File: src/rtl/seq_detect_pkg.sv
// rtl/seq_detect_pkg.sv - shared state encoding and default pattern constants
package seq_detect_pkg;

  // Frame sequencer states
  typedef enum logic [1:0] {
    IDLE = 2'd0,
    RUN  = 2'd1,
    DONE = 2'd2
  } state_t;

  localparam int              DEF_PAT_W   = 5;
  localparam logic [4:0]      DEF_PATTERN = 5'b11011;

endpackage

File: src/rtl/seq_detect_sched_matcher.sv
// rtl/seq_detect_sched_matcher.sv - overlapping serial pattern matcher with fill tracking
module pattern_matcher #(
  parameter int               PAT_W   = 5,
  parameter logic [PAT_W-1:0] PATTERN = 5'b11011
) (
  input  logic clk,
  input  logic reset,
  input  logic clr,
  input  logic shift,
  input  logic din,
  output logic hit
);

  localparam int FILL_W = $clog2(PAT_W + 1);

  logic [PAT_W-1:0]  window_q, window_d;
  logic [FILL_W-1:0] fill_q, fill_d;
  logic [PAT_W-1:0]  window_shifted;

  // Window as it will look after this cycle's bit; hit is judged on it so a
  // match on the final bit of a frame is reported in the same cycle.
  always_comb begin
    window_shifted = {window_q[PAT_W-2:0], din};
    hit            = shift && (fill_q >= FILL_W'(PAT_W - 1)) && (window_shifted == PATTERN);
  end

  // Next window/fill: clear wins over shift; fill saturates at PAT_W.
  always_comb begin
    window_d = window_q;
    fill_d   = fill_q;
    if (clr) begin
      window_d = '0;
      fill_d   = '0;
    end else if (shift) begin
      window_d = window_shifted;
      if (fill_q != FILL_W'(PAT_W)) begin
        fill_d = fill_q + FILL_W'(1);
      end
    end
  end

  // Window and fill registers
  always_ff @(posedge clk) begin
    if (reset) begin
      window_q <= '0;
      fill_q   <= '0;
    end else begin
      window_q <= window_d;
      fill_q   <= fill_d;
    end
  end

endmodule

File: src/rtl/seq_detect_sched.sv
// rtl/seq_detect_sched.sv - round-robin scheduler sharing one pattern matcher across channels
module seq_detect_sched
  import seq_detect_pkg::*;
#(
  parameter int               NCH     = 4,
  parameter int               PAT_W   = DEF_PAT_W,
  parameter logic [PAT_W-1:0] PATTERN = DEF_PATTERN,
  parameter int               LEN_W   = 8,
  parameter int               CNT_W   = 8,
  localparam int              CH_W    = $clog2(NCH)
) (
  input  logic             clk,
  input  logic             reset,
  input  logic [NCH-1:0]   req,
  input  logic [NCH-1:0]   bit_valid,
  input  logic [NCH-1:0]   bit_in,
  input  logic [LEN_W-1:0] frame_len,
  input  logic             abort,
  output logic [NCH-1:0]   gnt,
  output logic             busy,
  output logic             done,
  output logic [CH_W-1:0]  done_ch,
  output logic [CNT_W-1:0] match_cnt
);

  state_t           state_q, state_d;
  logic [NCH-1:0]   gnt_q, gnt_d;
  logic [CH_W-1:0]  gnt_idx_q, gnt_idx_d;
  logic [CH_W-1:0]  rr_ptr_q, rr_ptr_d;
  logic [CH_W-1:0]  done_ch_q, done_ch_d;
  logic [LEN_W-1:0] len_q, len_d;
  logic [LEN_W-1:0] bit_cnt_q, bit_cnt_d;
  logic [CNT_W-1:0] match_cnt_q, match_cnt_d;

  logic             arb_found;
  logic [CH_W-1:0]  arb_pick;
  logic [CH_W-1:0]  arb_next_ptr;
  logic [CH_W:0]    arb_idx;
  logic [CH_W:0]    arb_inc;

  logic             m_clr;
  logic             m_shift;
  logic             m_din;
  logic             m_hit;
  logic [LEN_W-1:0] bit_cnt_inc;

  // Round-robin search: first requester at or above rr_ptr, wrapping mod NCH.
  always_comb begin
    arb_found    = 1'b0;
    arb_pick     = '0;
    arb_idx      = '0;
    arb_inc      = '0;
    arb_next_ptr = '0;
    for (int k = 0; k < NCH; k++) begin
      arb_idx = {1'b0, rr_ptr_q} + (CH_W+1)'(k);
      if (arb_idx >= (CH_W+1)'(NCH)) begin
        arb_idx = arb_idx - (CH_W+1)'(NCH);
      end
      if (!arb_found && req[arb_idx[CH_W-1:0]]) begin
        arb_found = 1'b1;
        arb_pick  = arb_idx[CH_W-1:0];
      end
    end
    arb_inc = {1'b0, arb_pick} + (CH_W+1)'(1);
    if (arb_inc == (CH_W+1)'(NCH)) begin
      arb_next_ptr = '0;
    end else begin
      arb_next_ptr = arb_inc[CH_W-1:0];
    end
  end

  // Frame sequencer: grant, bit consumption, hit counting, done/abort handling.
  always_comb begin
    state_d     = state_q;
    gnt_d       = gnt_q;
    gnt_idx_d   = gnt_idx_q;
    rr_ptr_d    = rr_ptr_q;
    done_ch_d   = done_ch_q;
    len_d       = len_q;
    bit_cnt_d   = bit_cnt_q;
    match_cnt_d = match_cnt_q;
    m_clr       = 1'b0;
    m_shift     = 1'b0;
    m_din       = bit_in[gnt_idx_q];
    bit_cnt_inc = bit_cnt_q + LEN_W'(1);

    case (state_q)
      IDLE: begin
        if (arb_found) begin
          m_clr       = 1'b1;
          len_d       = frame_len;
          bit_cnt_d   = '0;
          match_cnt_d = '0;
          rr_ptr_d    = arb_next_ptr;
          gnt_idx_d   = arb_pick;
          if (frame_len == '0) begin
            // Empty frame: report immediately, never assert gnt.
            state_d   = DONE;
            done_ch_d = arb_pick;
            gnt_d     = '0;
          end else begin
            state_d = RUN;
            gnt_d   = {{(NCH-1){1'b0}}, 1'b1} << arb_pick;
          end
        end
      end

      RUN: begin
        if (abort) begin
          // Abort beats a coincident last bit; the bit is not consumed.
          state_d = IDLE;
          gnt_d   = '0;
        end else if (bit_valid[gnt_idx_q]) begin
          m_shift   = 1'b1;
          bit_cnt_d = bit_cnt_inc;
          if (m_hit && (match_cnt_q != {CNT_W{1'b1}})) begin
            match_cnt_d = match_cnt_q + CNT_W'(1);
          end
          if (bit_cnt_inc == len_q) begin
            state_d   = DONE;
            gnt_d     = '0;
            done_ch_d = gnt_idx_q;
          end
        end
      end

      DONE: begin
        state_d = IDLE;
      end

      default: begin
        state_d = IDLE;
        gnt_d   = '0;
      end
    endcase
  end

  // State and datapath registers
  always_ff @(posedge clk) begin
    if (reset) begin
      state_q     <= IDLE;
      gnt_q       <= '0;
      gnt_idx_q   <= '0;
      rr_ptr_q    <= '0;
      done_ch_q   <= '0;
      len_q       <= '0;
      bit_cnt_q   <= '0;
      match_cnt_q <= '0;
    end else begin
      state_q     <= state_d;
      gnt_q       <= gnt_d;
      gnt_idx_q   <= gnt_idx_d;
      rr_ptr_q    <= rr_ptr_d;
      done_ch_q   <= done_ch_d;
      len_q       <= len_d;
      bit_cnt_q   <= bit_cnt_d;
      match_cnt_q <= match_cnt_d;
    end
  end

  pattern_matcher #(
    .PAT_W   (PAT_W),
    .PATTERN (PATTERN)
  ) u_matcher (
    .clk   (clk),
    .reset (reset),
    .clr   (m_clr),
    .shift (m_shift),
    .din   (m_din),
    .hit   (m_hit)
  );

  assign gnt       = gnt_q;
  assign busy      = (state_q == RUN);
  assign done      = (state_q == DONE);
  assign done_ch   = done_ch_q;
  assign match_cnt = match_cnt_q;

endmodule

File: config.mk
export PLATFORM = asap7
export DESIGN_NAME = seq_detect_sched
export DESIGN_NICKNAME = d
export VERILOG_FILES = /design/src/rtl/seq_detect_pkg.sv /design/src/rtl/seq_detect_sched_matcher.sv /design/src/rtl/seq_detect_sched.sv
export SDC_FILE = /design/constraint.sdc
export NUM_CORES = 1
export LEC_CHECK = 0
export ABC_AREA = 0
export BUFFER_PORTS_ARGS = -buffer_cell BUFx2_ASAP7_75t_R
export CORE_MARGIN = 3
export CORE_UTILIZATION = 50
export CORNER = TC
export CTS_CLUSTER_DIAMETER = 25
export DETAILED_ROUTE_END_ITERATION = 10
export GPL_ROUTABILITY_DRIVEN = 0
export PLACE_DENSITY = 0.76
export SYNTH_ARGS = -nofsm -noshare
export SYNTH_HDL_FRONTEND = slang
export SYNTH_SLANG_ARGS = --single-unit
File: constraint.sdc
# times in ps, capacitances in fF
create_clock -name clk -period 916 [get_ports clk]
set_input_delay 91.6 -clock clk [delete_from_list [all_inputs] [get_ports clk]]
set_output_delay 91.6 -clock clk [all_outputs]
set_load 5 [all_outputs]
File: asap7_excerpts/config.mk
# Excerpt of asap7/config.mk
# A value set with ?= is a default, which the design's own settings replace.
export DONT_USE_CELLS          = *x1p*_ASAP7* *xp*_ASAP7*
export DONT_USE_CELLS          += SDF* ICG*
export MIN_ROUTING_LAYER       ?= M2
export MIN_CLK_ROUTING_LAYER   ?= M4
export MAX_ROUTING_LAYER       ?= M7
File: asap7_excerpts/tech.lef
# Excerpt of asap7/lef/asap7_tech_1x_201209.lef
LAYER M2
  TYPE ROUTING ;
  DIRECTION HORIZONTAL ;
  WIDTH 0.018 ;
  PITCH 0.045 0.036 ;
END M2
LAYER M3
  TYPE ROUTING ;
  DIRECTION VERTICAL ;
  PITCH 0.036 ;
  WIDTH 0.018 ;
END M3
LAYER M4
  TYPE ROUTING ;
  DIRECTION HORIZONTAL ;
  PITCH 0.048 ;
  WIDTH 0.024 ;
END M4
LAYER M5
  TYPE ROUTING ;
  DIRECTION VERTICAL ;
  PITCH 0.048 ;
  WIDTH 0.024 ;
END M5
LAYER M6
  TYPE ROUTING ;
  DIRECTION HORIZONTAL ;
  PITCH 0.064 ;
  WIDTH 0.032 ;
END M6
LAYER M7
  TYPE ROUTING ;
  DIRECTION VERTICAL ;
  PITCH 0.064 ;
  WIDTH 0.032 ;
  TYPE ROUTING ;
  DIRECTION VERTICAL ;
END M7
# Excerpt of asap7/lef/asap7sc7p5t_28_R_1x_220121a.lef
SITE asap7sc7p5t
  CLASS CORE ;
  SIZE 0.054 BY 0.270 ;
END asap7sc7p5t
File: asap7_excerpts/setRC.tcl
# Excerpt of asap7/setRC.tcl
# kohm/um and fF/um, for estimates until the routed wires are extracted.
set_layer_rc -layer M2 -resistance 4.62311E-02 -capacitance 1.84542E-01
set_layer_rc -layer M3 -resistance 3.63251E-02 -capacitance 1.53955E-01
set_layer_rc -layer M4 -resistance 2.03083E-02 -capacitance 1.89434E-01
set_layer_rc -layer M5 -resistance 1.93005E-02 -capacitance 1.71593E-01
set_layer_rc -layer M6 -resistance 1.18619E-02 -capacitance 1.76146E-01
set_layer_rc -layer M7 -resistance 1.25311E-02 -capacitance 1.47030E-01
set_wire_rc -signal -resistance 3.23151E-02 -capacitance 1.73323E-01
set_wire_rc -clock -resistance 5.13971E-02 -capacitance 1.44549E-01
File: asap7_excerpts/cells.lib
/* An excerpt, not the whole library; the values are those that the flow read. It holds, for a
   selection of cell families, the type with the most instances after synthesis (run 1). It also
   covers part of the worst setup path after layout (run 1). Some of that path's arcs have their
   delay table, with only the index points near the path's slews and loads. All files have the units
   and conditions of the first. Other cells, attributes and tables are omitted. */
/* asap7/lib/NLDM/asap7sc7p5t_INVBUF_RVT_TT_nldm_220122.lib.gz */
library (asap7sc7p5t_INVBUF_RVT_TT_nldm_211120) {
  delay_model : table_lookup;
  capacitive_load_unit (1,ff);
  leakage_power_unit : "1pW";
  time_unit : "1ps";
  voltage_unit : "1V";
  nom_temperature : 25;
  nom_voltage : 0.7;
  operating_conditions (PVT_0P7V_25C) {
    process : 1;
    temperature : 25;
    voltage : 0.7;
  }
  lu_table_template (delay_template_7x7_x1) {
    variable_1 : input_net_transition;
    variable_2 : total_output_net_capacitance;
  }
  cell (BUFx2_ASAP7_75t_R) {
    area : 0.0729;
    pin (Y) {
      direction : output;
      function : "A";
      max_capacitance : 92.16;
      timing () {
        related_pin : "A";
        timing_sense : positive_unate;
        timing_type : combinational;
        cell_fall (delay_template_7x7_x1) {
          index_1 ("40, 80");
          index_2 ("2.88, 5.76");
          values ( \
            "33.4216, 38.7057", \
            "42.5447, 48.1008" \
          );
        }
      }
    }
    pin (A) {
      direction : input;
      capacitance : 0.534279;
    }
  }
  cell (INVx1_ASAP7_75t_R) {
    area : 0.04374;
    leakage_power () {
      value : 51.1588;
    }
    pin (Y) {
      direction : output;
      function : "!A";
      max_capacitance : 46.08;
      timing () {
        related_pin : "A";
        timing_sense : negative_unate;
        timing_type : combinational;
        cell_fall (delay_template_7x7_x1) {
          index_1 ("20, 40, 80, 160");
          index_2 ("1.44, 2.88, 5.76");
          values ( \
            "13.3743, 18.4017, 27.697", \
            "17.8226, 24.5832, 35.049", \
            "23.7179, 33.1966, 47.1425", \
            "31.2389, 44.3655, 63.7283" \
          );
        }
      }
    }
    pin (A) {
      direction : input;
      capacitance : 0.619928;
    }
  }
}
/* asap7/lib/NLDM/asap7sc7p5t_SEQ_RVT_TT_nldm_220123.lib */
library (asap7sc7p5t_SEQ_RVT_TT_nldm_220123) {
  lu_table_template (delay_template_7x7) {
    variable_1 : input_net_transition;
    variable_2 : total_output_net_capacitance;
  }
  cell (DFFHQNx1_ASAP7_75t_R) {
    area : 0.2916;
    leakage_power () {
      value : 229.737;
    }
    pin (QN) {
      direction : output;
      function : "IQN";
      max_capacitance : 46.08;
      timing () {
        related_pin : "CLK";
        timing_sense : non_unate;
        timing_type : rising_edge;
        cell_rise (delay_template_7x7) {
          index_1 ("40, 80");
          index_2 ("2.88, 5.76");
          values ( \
            "70.0953, 83.3979", \
            "77.5282, 90.8352" \
          );
        }
      }
    }
    pin (CLK) {
      direction : input;
      capacitance : 0.474736;
    }
    pin (D) {
      direction : input;
      capacitance : 0.558822;
    }
    ff (IQN,IQNN) {
      clocked_on : "CLK";
      next_state : "!D";
    }
  }
}
/* asap7/lib/NLDM/asap7sc7p5t_SIMPLE_RVT_TT_nldm_211120.lib.gz */
library (asap7sc7p5t_SIMPLE_RVT_TT_nldm_211120) {
  lu_table_template (delay_template_7x7_x1) {
    variable_1 : input_net_transition;
    variable_2 : total_output_net_capacitance;
  }
  cell (NAND2x1_ASAP7_75t_R) {
    area : 0.08748;
    leakage_power () {
      value : 91.2355;
    }
    pin (Y) {
      direction : output;
      function : "(!A) + (!B)";
      max_capacitance : 46.08;
      timing () {
        related_pin : "B";
        timing_sense : negative_unate;
        timing_type : combinational;
        cell_rise (delay_template_7x7_x1) {
          index_1 ("10, 20, 40");
          index_2 ("5.76, 11.52");
          values ( \
            "30.5922, 53.3917", \
            "34.1504, 57.0868", \
            "41.8162, 64.6018" \
          );
        }
      }
    }
    pin (A) {
      direction : input;
      capacitance : 0.990183;
    }
    pin (B) {
      direction : input;
      capacitance : 0.990331;
    }
  }
}
* Use of the excerpt's cells after synthesis (run 1)
** Cells by type
- INVx1 :: count 44, area of all instances 1.925 um2
- DFFHQNx1 :: count 43, area of all instances 12.539 um2
- NAND2x1 :: count 26, area of all instances 2.274 um2
- BUFx2 :: count 8, area of all instances 0.583 um2
- other types (29) :: count 168, area of all instances 17.992 um2
- total :: count 289, area of all instances 35.313 um2

* Slew, load and delay along the final worst setup path (run 1)
Loads are pin plus wire capacitance. Wire resistance can move a delay away from a plain table lookup.
** Start of the path
- Path type :: register -> output
- Clock arrival at the launching flip-flop :: 55.4 ps
** Arc by arc
- DFFHQNx1 :: pins CLK->QN, edges rise->rise, input wire delay 0.0 ps, slew at the input 40.7 ps, fanout 6, load capacitance 4.21 fF, arc delay 76.2 ps, output arrival 131.6 ps
- INVx1 :: pins A->Y, edges rise->fall, input wire delay 0.4 ps, slew at the input 49.6 ps, fanout 3, load capacitance 2.34 fF, arc delay 23.8 ps, output arrival 155.8 ps
- NAND2x1 :: pins B->Y, edges fall->rise, input wire delay 0.1 ps, slew at the input 27.6 ps, fanout 7, load capacitance 6.83 fF, arc delay 41.0 ps, output arrival 196.9 ps
- INVx1 :: pins A->Y, edges rise->fall, input wire delay 1.0 ps, slew at the input 73.5 ps, fanout 6, load capacitance 5.69 fF, arc delay 44.6 ps, output arrival 242.5 ps
- BUFx2 :: pins A->Y, edges fall->fall, input wire delay 0.3 ps, slew at the input 54.1 ps, fanout 1, load capacitance 5.33 fF, arc delay 40.7 ps, output arrival 283.5 ps
** End of the path
- Arrival :: 284.5 ps
- Data required time :: 824.4 ps
- Slack :: 539.9 ps

==> flow_summary.yaml, run 1 <==
clock_network:
  h-tree-depth: 2
  clock_path_buffers: 2
  cts_resized: 0
  cts_tree: "done"
  clk_pin_slew_worst_paths_ps: 41
  hold_buffers: 0
  cts_made_buffers: 5
  cts_root_buf: "BUFx2"
  cts_setup_buffers: 0
  numClockSinks: 43
  clkLatencyLatePin_ps: 55
sta:
  rsz0062_at_grt: "no"
  setup_viol: 0
  slew_viol_final: 0
  layout_worst_path_cycle_share_pct: 41.1
  hold_viol_final: 0
  worst_slew_pin_slew_ps: 126
  period_needed_ps: 376
  fmax_mhz: 2660
  tns_ps: 0
  holdWs_ps: 62.0
  max_slew_margin_pct: 60.5
  fin_skew_ps: 5.80
logic_synthesis:
  syn-cell-area_um2: 35.3
  ys.warnings.count: 1
  synth-main-ff-cell: "DFFHQNx1"
  syn_avg_cell_area_um2: 0.122
  synth_cells: 289
  syn_nets: 312
  async_flop_share_pct: 0
  ys_types: 33
  synth-seq-area-share_pct: 35.5
  ys_seq_elements: 43
finish:
  drive_gt1_share_pct: 34.7
  insertedDiodeCount: 0
  stdcell_count: 383
  multiInputGateArea_um2: 19.9
  fin_nets: 345
  nFillCells: 395
  seq_area_um2: 12.5
  finalInstanceArea_um2: 39.4
  area_growth_pct: 11.6
  postLayoutCoreUtil_pct: 58.2
detailed_routing:
  drtPass1Iterations: 3
  drc: 0
  postRouteAntennaNets: 0
  routed_wl_um: 710
  drtIter0Drc: 70
  vias: 2603
  post_drt_wl_per_cell_um: 1.85
  vias_per_cell: 6.80
setup_path:
  crit_chain: "INVx1 > NAND2x1 > INVx1 > BUFx2"
  reg2reg_depth: 7
  start_kind: "flop"
  critPathKind: "flop to primary output"
  worstPathRequired_ps: 824
  setup.worst_path.end_class: "primary output"
  cp-endpoint: "busy"
  critical-path-top-delay-family: "buffers and inverters"
  r2r_end: "bit_cnt_q[5]$_SDFFE_PP0P_"
  crit_cells: 4
  reg2reg_slack_ps: 545
  regToRegStartpoint: "gnt_idx_q[1]$_SDFFE_PP0P_"
  cp_num_buf_inv: 3
  crit_fanout: 7
  crit_start: "state_q[0]$_SDFFE_PP0P_"
  cp.arrival_ps: 285
  crit_slowest_cell: "DFFHQNx1"
  path_common_cell: "INVx1"
  cp_slowest_stage_delay_ps: 76
power:
  comb_power_share_pct: 23.3
  p_per_area_nw_per_um2: 2890
  power_frac_seq_pct: 54.1
  power.leakage_nw: 33.4
  p_int_w: 0.0000790
  swShare_pct: 30.7
  power.share.clock_pct: 22.6
  switchingPower_w: 0.0000349
  ir_drop_v: 0.000738
min_path:
  hp-class: "primary input to flop"
  whs_path_depth: 2
global_routing:
  grtUsageTotal_pct: 4.07
  grt_overflow_total: 0
  grt_first_pass_wirelength_mm: 1.12
  grt_max_degree: 21
  grt_pass1_vias: 2352
place:
  dpl_cell_area_um2: 38.8
  io_buffers: 38
  dp_cells: 375
  hpwl_um: 562
floorplan:
  fp-row-count: 30
  core_area_um2: 67.8
  initial_utilization_pct: 52.1
  die_h_um: 14.4
  dieArea_um2: 207
  io_pins: 39
  die_w_um: 14.4
status:
  outcome: "finished, final reports clean"
job:
  maxCapViolCount: 0
[cell usage in the layout (no fill, tap or decap), types with 2 or more instances in the layout]
cell / count
INVx1: 44
BUFx2: 44
DFFHQNx1: 43
NAND2x1: 26
OA211x2: 22
OR3x1: 20
NOR2x1: 14
AO21x1: 14
OR4x1: 11
AND2x2: 10
OA21x2: 10
OAI21x1: 9
XNOR2x2: 9
AND3x1: 7
OR2x2: 7
AOI21x1: 7
AO32x1: 4
OR5x1: 3
XOR2x2: 3
AND4x1: 3
INVx3: 2
[metal layers]
metal	global-route usage (%)	wire (um)
M7	0	0
M6	0	0
M5	1.45	28
M4	1.67	67
M3	7.60	332
M2	9.09	281
[per-stage QoR]
stage | setup slack [ps] | total power (W)
after CTS | 538 | 0.000114
after detailed placement | 532 | 0.0000907
after global routing | 522 | 0.000118
final | 540 | 0.000114
after floorplan | 577 | 0.0000866
after global placement | 536 | 0.0000905
[layout make-up]
| type | instances | area share, % |
|---|---|---|
| Multi-Input combinational cell | 190 | 50.4 |
| Sequential cell | 43 | 31.8 |
| Timing Repair Buffer | 38 | 7.03 |
| Inverter | 44 | 4.88 |
| Tap cell | 60 | 4.44 |
| Clock buffer | 6 | 1.11 |
| Clock inverter | 2 | 0.370 |
[power groups by stage]
stage	Clock, W	Sequential (W)	Combinational, W
after floorplan	0	0.0000634	0.0000233
after detailed placement	0	0.0000642	0.0000266
final	0.0000257	0.0000616	0.0000266
after global routing	0.0000281	0.0000619	0.0000280
after CTS	0.0000261	0.0000616	0.0000267
after global placement	0	0.0000642	0.0000263
[state kept, by name, summed over array words and instances (netlist names)]
register / cells
bit_cnt_q: 8
done_ch: 2
gnt: 4
gnt_idx_q: 2
len_q: 8
match_cnt: 8
rr_ptr_q: 2
state_q: 2
u_matcher.fill_q: 3
u_matcher.window_q: 4
[worst min path at each step]
stage	startpoint	end	slack (ps)
after floorplan	bit_cnt_q[7]$_SDFFE_PP0P_	bit_cnt_q[7]$_SDFFE_PP0P_	69
after global placement	gnt[3]$_SDFFE_PP0P_	gnt[3]$_SDFFE_PP0P_	67
after detailed placement	gnt[2]$_SDFFE_PP0P_	gnt[2]$_SDFFE_PP0P_	68
after CTS	frame_len[2]	len_q[2]$_SDFFE_PP0P_	61
after global routing	frame_len[2]	len_q[2]$_SDFFE_PP0P_	57
final	frame_len[2]	len_q[2]$_SDFFE_PP0P_	62
[synthesized netlist by cell type, types with 4 or more instances]
cell type	count	area [um^2]
AND3x1	7	0.612
OAI21x1	9	1.05
AND2x2	10	0.875
AO21x1	14	1.22
INVx1	44	1.92
NOR2x1	14	1.22
AO32x1	4	0.467
DFFHQNx1	43	12.5
BUFx2	8	0.583
OR3x1	20	1.75
NAND2x1	26	2.27
OR2x2	7	0.612
OA21x2	10	1.02
OA211x2	22	2.57
OR4x1	11	1.12
XNOR2x2	9	1.44
AOI21x1	7	0.816
[worst register-to-register path, stage by stage, from the launching register on]
cell and delay (ps):
DFFHQNx1 96, NAND2x1 16, OA211x2 42, OR3x1 69, NAND2x1 59, AND3x1 34
XNOR2x2 35, AND2x2 19
[kinds of logic (layout without fill, tap and decap cells)]
logic type / Yosys count / count (layout) / synth area share [%]
simple gates: 106 / 106 / 27.7
compound gates: 71 / 71 / 22.6
buf+inv: 56 / 90 / 8.26
flops: 43 / 43 / 35.5
xor+xnor: 13 / 13 / 5.95
Power figures use the tool's default switching activity.
==> inputs of run 2 (changes only) <==
--- a/config.mk
+++ b/config.mk
@@ -13,7 +13,7 @@
 export CTS_CLUSTER_DIAMETER = 25
 export DETAILED_ROUTE_END_ITERATION = 10
 export GPL_ROUTABILITY_DRIVEN = 0
-export PLACE_DENSITY = 0.76
+export PLACE_DENSITY = 0.78
 export SYNTH_ARGS = -nofsm -noshare
 export SYNTH_HDL_FRONTEND = slang
 export SYNTH_SLANG_ARGS = --single-unit
==> constraint.sdc (replaced) <==
# times in ps, capacitances in fF
create_clock -name clk -period 345 [get_ports clk]
set_input_delay 34.5 -clock clk [delete_from_list [all_inputs] [get_ports clk]]
set_output_delay 34.5 -clock clk [all_outputs]
set_load 5 [all_outputs]
==> run 2 against run 1 <==
Worst setup slack lost 530 ps. Non-clock buffer count grew 13. Combinational power grew to 2.8 times the previous value. First-iteration DRC count shrank 16%. Global-route usage grew 0.21 points.
==> flow_summary.yaml, run 2 (same netlist as run 1, synthesis figures left out) <==
finish:
  final_cell_mix: "INVx1 (44), BUFx2 (44), DFFHQNx1 (42)"
  fin_nets: 358
  stdcell_count: 396
  area_growth_pct: 15.2
  insertedDiodeCount: 0
  drive_gt1_share_pct: 37.5
  finalInstanceArea_um2: 40.7
detailed_routing:
  postRouteAntennaNets: 0
  topRoutingLayerUsed: "M5"
  wl_m2_um: 289
  drtPass1Iterations: 4
  routed_wl_um: 730
  vias_per_cell: 6.57
  m4_wirelength_um: 70
  wl_m3_um: 337
  vias: 2600
  post_drt_wl_per_cell_um: 1.84
  drtIter0Drc: 59
  drc: 0
sta:
  tns_ps: 0
  fin_skew_ps: 4.81
  worst_slew_pin_slew_ps: 102
  period_needed_ps: 335
  layout_worst_path_cycle_share_pct: 97.0
  fmax_mhz: 2990
  max_slew_margin_pct: 68.0
  rsz0062_at_grt: "no"
  hold_viol_final: 0
  slew_viol_final: 0
  setup_viol: 0
global_routing:
  grt_overflow_total: 0
  grt_max_degree: 20
  grtUsageTotal_pct: 4.29
  grt_pass1_vias: 2479
  grt_first_pass_wirelength_mm: 1.17
setup_path:
  worstPathRequired_ps: 399
  critPathKind: "flop to flop"
  crit_chain: "OR4x1 > OR4x1 > OA21x2 > AO221x1 > OA22x2 > OR3x1 > OA211x2"
  path_common_cell: "OR4x1"
  cp_slowest_stage_delay_ps: 80
  crit_slowest_cell: "DFFHQNx1"
  cp.arrival_ps: 389
  start_kind: "flop"
  setup.worst_path.end_class: "flop"
  crit_fanout: 6
clock_network:
  cts_made_buffers: 5
  cts_root_buf: "BUFx2"
  clock_path_buffers: 2
  hold_buffers: 0
  clkLatencyLatePin_ps: 55
  clk_pin_slew_worst_paths_ps: 39
  cts_tree: "done"
  h-tree-depth: 2
  numClockSinks: 43
min_path:
  hp-class: "primary input to flop"
power:
  swShare_pct: 29.5
  p_int_w: 0.000220
  power.share.clock_pct: 24.0
  power.leakage_nw: 35.8
  switchingPower_w: 0.0000921
  power_frac_seq_pct: 52.4
  ir_drop_v: 0.00193
  comb_power_share_pct: 23.7
  p_per_area_nw_per_um2: 7680
place:
  hpwl_um: 596
  dpl_cell_area_um2: 40.0
  dp_cells: 388
  io_buffers: 38
floorplan:
  core_area_um2: 67.8
  fp-row-count: 30
  io_pins: 39
  initial_utilization_pct: 52.1
  die_w_um: 14.4
  dieArea_um2: 207
  die_h_um: 14.4
status:
  outcome: "finished, final reports clean"
job:
  maxCapViolCount: 0
-- run 2: cell types whose count changed in the layout (fill, tap and decap cells not counted) --
| cell | change |
|---|---|
| DFFHQNx1 | -1 |
| INVx3 | -2 |
| DFFHQNx2 | +1 |
| BUFx4f | +2 |
| BUFx3 | +13 |
-- run 2: cell type report --
class | instances | area [um^2]
fillers | 371 | 27.1
repair buffers | 51 | 3.91
inverters | 44 | 1.92
multi-input cells | 190 | 19.9
flip-flops and latches | 43 | 12.6
clock buffers | 8 | 0.671
well taps | 60 | 1.75
-- run 2: per-layer routing --
| metal | vias up | GRT usage (%) |
|---|---|---|
| M5 | 0 | 1.26 |
| M2 | 1364 | 9.31 |
| M1 | 1079 | - |
| M6 | 0 | 0 |
| M3 | 128 | 8.12 |
| M4 | 29 | 2.14 |
| M7 | - | 0 |
-- run 2: repair_timing --
item	in CTS	in global routing
setup buffers	0	0
resized for setup	0	1
endpoints found under the setup margin	0	1
-- run 2: worst max-delay path: cells and delay by family (launching register included) --
kind	cells	cell delay, ps
AOI/OAI and AO/OA	4	120
and+or+nand+nor	3	133
DFF	1	80
-- run 2: path summary, 6_finish.rpt --
| kind | start | slack (ps) | endpoint | cells past startpoint |
|---|---|---|---|---|
| worst max-delay path | bit_cnt_q[3]$_SDFFE_PP0P_ | 10 | done_ch[1]$_SDFFE_PP0P_ | 7 |
| worst min-delay path | reset | 6 | match_cnt[2]$_SDFFE_PP0P_ | 2 |
| worst max register to register | bit_cnt_q[3]$_SDFFE_PP0P_ | 10 | done_ch[1]$_SDFFE_PP0P_ | 7 |
| worst min register to register | gnt[1]$_SDFFE_PP0P_ | 67 | gnt[1]$_SDFFE_PP0P_ | 2 |
-- run 2: stage by stage --
step	power, W	util [%]	setup WS, ps	hold WS (ps)
finish	0.000312	60.0	10.2	5.89
global route	0.000322	60.0	1.46	1.57
CTS	0.000313	60.0	8.61	5.54
detailed placement	0.000244	59.0	11.6	68.1
global placement	0.000243	59.0	15.9	67.1
floorplan	0.000230	-	28.3	52.6
-- run 2: power groups by stage --
stage / Sequential, W / Clock, W / Combinational [W]
final: 0.000164 / 0.0000749 / 0.0000739
after global placement: 0.000170 / 0 / 0.0000732
after floorplan: 0.000168 / 0 / 0.0000618
after detailed placement: 0.000170 / 0 / 0.0000741
after CTS: 0.000164 / 0.0000753 / 0.0000742
after global routing: 0.000164 / 0.0000803 / 0.0000780
==> inputs of run 3 (changes only) <==
--- a/config.mk
+++ b/config.mk
@@ -13,7 +13,7 @@
 export CTS_CLUSTER_DIAMETER = 25
 export DETAILED_ROUTE_END_ITERATION = 10
 export GPL_ROUTABILITY_DRIVEN = 0
-export PLACE_DENSITY = 0.78
+export PLACE_DENSITY = 0.76
 export SYNTH_ARGS = -nofsm -noshare
 export SYNTH_HDL_FRONTEND = slang
 export SYNTH_SLANG_ARGS = --single-unit
==> constraint.sdc (replaced) <==
# times in ps, capacitances in fF
create_clock -name clk -period 380 [get_ports clk]
set_input_delay 38 -clock clk [delete_from_list [all_inputs] [get_ports clk]]
set_output_delay 38 -clock clk [all_outputs]
set_load 0.5 [all_outputs]
==> run 3 against run 2 <==
Via count shrank 1.7%. Die area is the same. Final area shrank 1.5%. Combinational power shrank 16%. Non-clock buffer count shrank 8. Core utilization shrank 0.92 points. Largest power group unchanged.
==> flow_summary.yaml, run 3 (same netlist as run 1, synthesis figures left out) <==
place:
  dp_cells: 380
  pre_cts_ws_ps: 34.4
  dpl_cell_area_um2: 39.3
  hpwl_um: 572
  io_buffers: 38
setup_path:
  setup.worst_path.end_class: "flop"
  crit_chain: "NAND2x1 > OA211x2 > OR4x1 > OA21x2 > OR5x1 > XNOR2x1 > AND2x4"
  cp_slowest_stage_delay_ps: 94
  crit_slowest_cell: "DFFHQNx1"
  critPathKind: "flop to flop"
  critical-path-top-delay-family: "simple AND/OR/NAND/NOR gates"
  worstPathRequired_ps: 426
  cp_num_buf_inv: 0
  cp.arrival_ps: 395
  crit_fanout: 10
  start_kind: "flop"
sta:
  holdWs_ps: 8.13
  setup_viol: 0
  fmax_mhz: 2860
  slew_viol_final: 0
  hold_viol_final: 0
  tns_ps: 0
  worst_slack_ps: 30.6
  max_slew_margin_pct: 66.3
  period_needed_ps: 349
  worst_slew_pin_slew_ps: 108
  layout_worst_path_cycle_share_pct: 91.9
  rsz0062_at_grt: "no"
  fin_skew_ps: 5.76
clock_network:
  cts_setup_buffers: 0
  cts_root_buf: "BUFx2"
  clk_pin_slew_worst_paths_ps: 42
  cts_made_buffers: 5
  clkLatencyLatePin_ps: 56
  clock_path_buffers: 2
  cts_tree: "done"
  hold_buffers: 0
  cts_resized: 0
  h-tree-depth: 2
  numClockSinks: 43
detailed_routing:
  drtPass1Iterations: 3
  post_drt_wl_per_cell_um: 1.84
  topRoutingLayerUsed: "M5"
  m4_wirelength_um: 63
  wl_m2_um: 296
  drc: 0
  wl_m3_um: 324
  vias_per_cell: 6.59
  routed_wl_um: 713
  drtIter0Drc: 45
  vias: 2556
  postRouteAntennaNets: 0
global_routing:
  grt_max_degree: 20
  grtUsageTotal_pct: 4.14
  grt_first_pass_wirelength_mm: 1.14
  grt_pass1_vias: 2414
  grt_overflow_total: 0
min_path:
  hp-class: "primary input to flop"
floorplan:
  io_pins: 39
  initial_utilization_pct: 52.1
  die_w_um: 14.4
  die_h_um: 14.4
  dieArea_um2: 207
  core_area_um2: 67.8
  fp-row-count: 30
finish:
  final_common_cell: "INVx1"
  nFillCells: 384
  insertedDiodeCount: 0
  final_cell_mix: "INVx1 (44), DFFHQNx1 (43), BUFx2 (43)"
  area_growth_pct: 13.4
  fin_nets: 350
  stdcell_count: 388
  finalInstanceArea_um2: 40.0
  drive_gt1_share_pct: 35.7
status:
  outcome: "finished, final reports clean"
power:
  p_per_area_nw_per_um2: 7130
  ir_drop_v: 0.00191
  power.leakage_nw: 34.5
job:
  maxCapViolCount: 0
run 3: cell count changes in the layout (fill, tap and decap cells not counted), sizes merged:
cell | before | now
INV | 44 | 45
BUF | 59 | 50
run 3: cell type report:
class                           count  area [um^2]  share of cell area [%]
Clock inverter                      1       0.0729                   0.182
Tap cell                           60         1.75                    4.37
Inverter                           44         1.92                    4.81
Multi-Input combinational cell    190         19.9                    49.6
Clock buffer                        7        0.685                    1.71
Sequential cell                    43         12.5                    31.3
Timing Repair Buffer               43         3.21                    8.01
run 3: stage by stage:
step | power [W] | utilization [%]
after floorplan | 0.000206 | -
after global placement | 0.000217 | 57.9
after detailed placement | 0.000217 | 57.9
after CTS | 0.000286 | 59.1
after global routing | 0.000294 | 59.1
final | 0.000285 | 59.1
run 3: final timing paths:
path,start,endpoint,slack (ps),cells past startpoint
worst max-delay path,gnt_idx_q[1]$_SDFFE_PP0P_,match_cnt[6]$_SDFFE_PP0P_,31,7
worst max register to register,gnt_idx_q[1]$_SDFFE_PP0P_,match_cnt[6]$_SDFFE_PP0P_,31,7
worst min register to register,gnt[2]$_SDFFE_PP0P_,gnt[2]$_SDFFE_PP0P_,66,2
worst min-delay path,frame_len[1],len_q[1]$_SDFFE_PP0P_,8,2
run 3: per-layer routing:
layer	track usage, %	vias up
M4	2.01	27
M1	-	1062
M5	1.30	0
M6	0	0
M7	0	-
M3	7.89	121
M2	8.92	1346
run 3: power breakdown:
group / internal, W / total (W) / switching (W)
sequential: 0.000142 / 0.000148 / 0.00000675
combinational: 0.0000311 / 0.0000623 / 0.0000311
clock: 0.0000303 / 0.0000747 / 0.0000444
total: 0.000203 / 0.000285 / 0.0000823
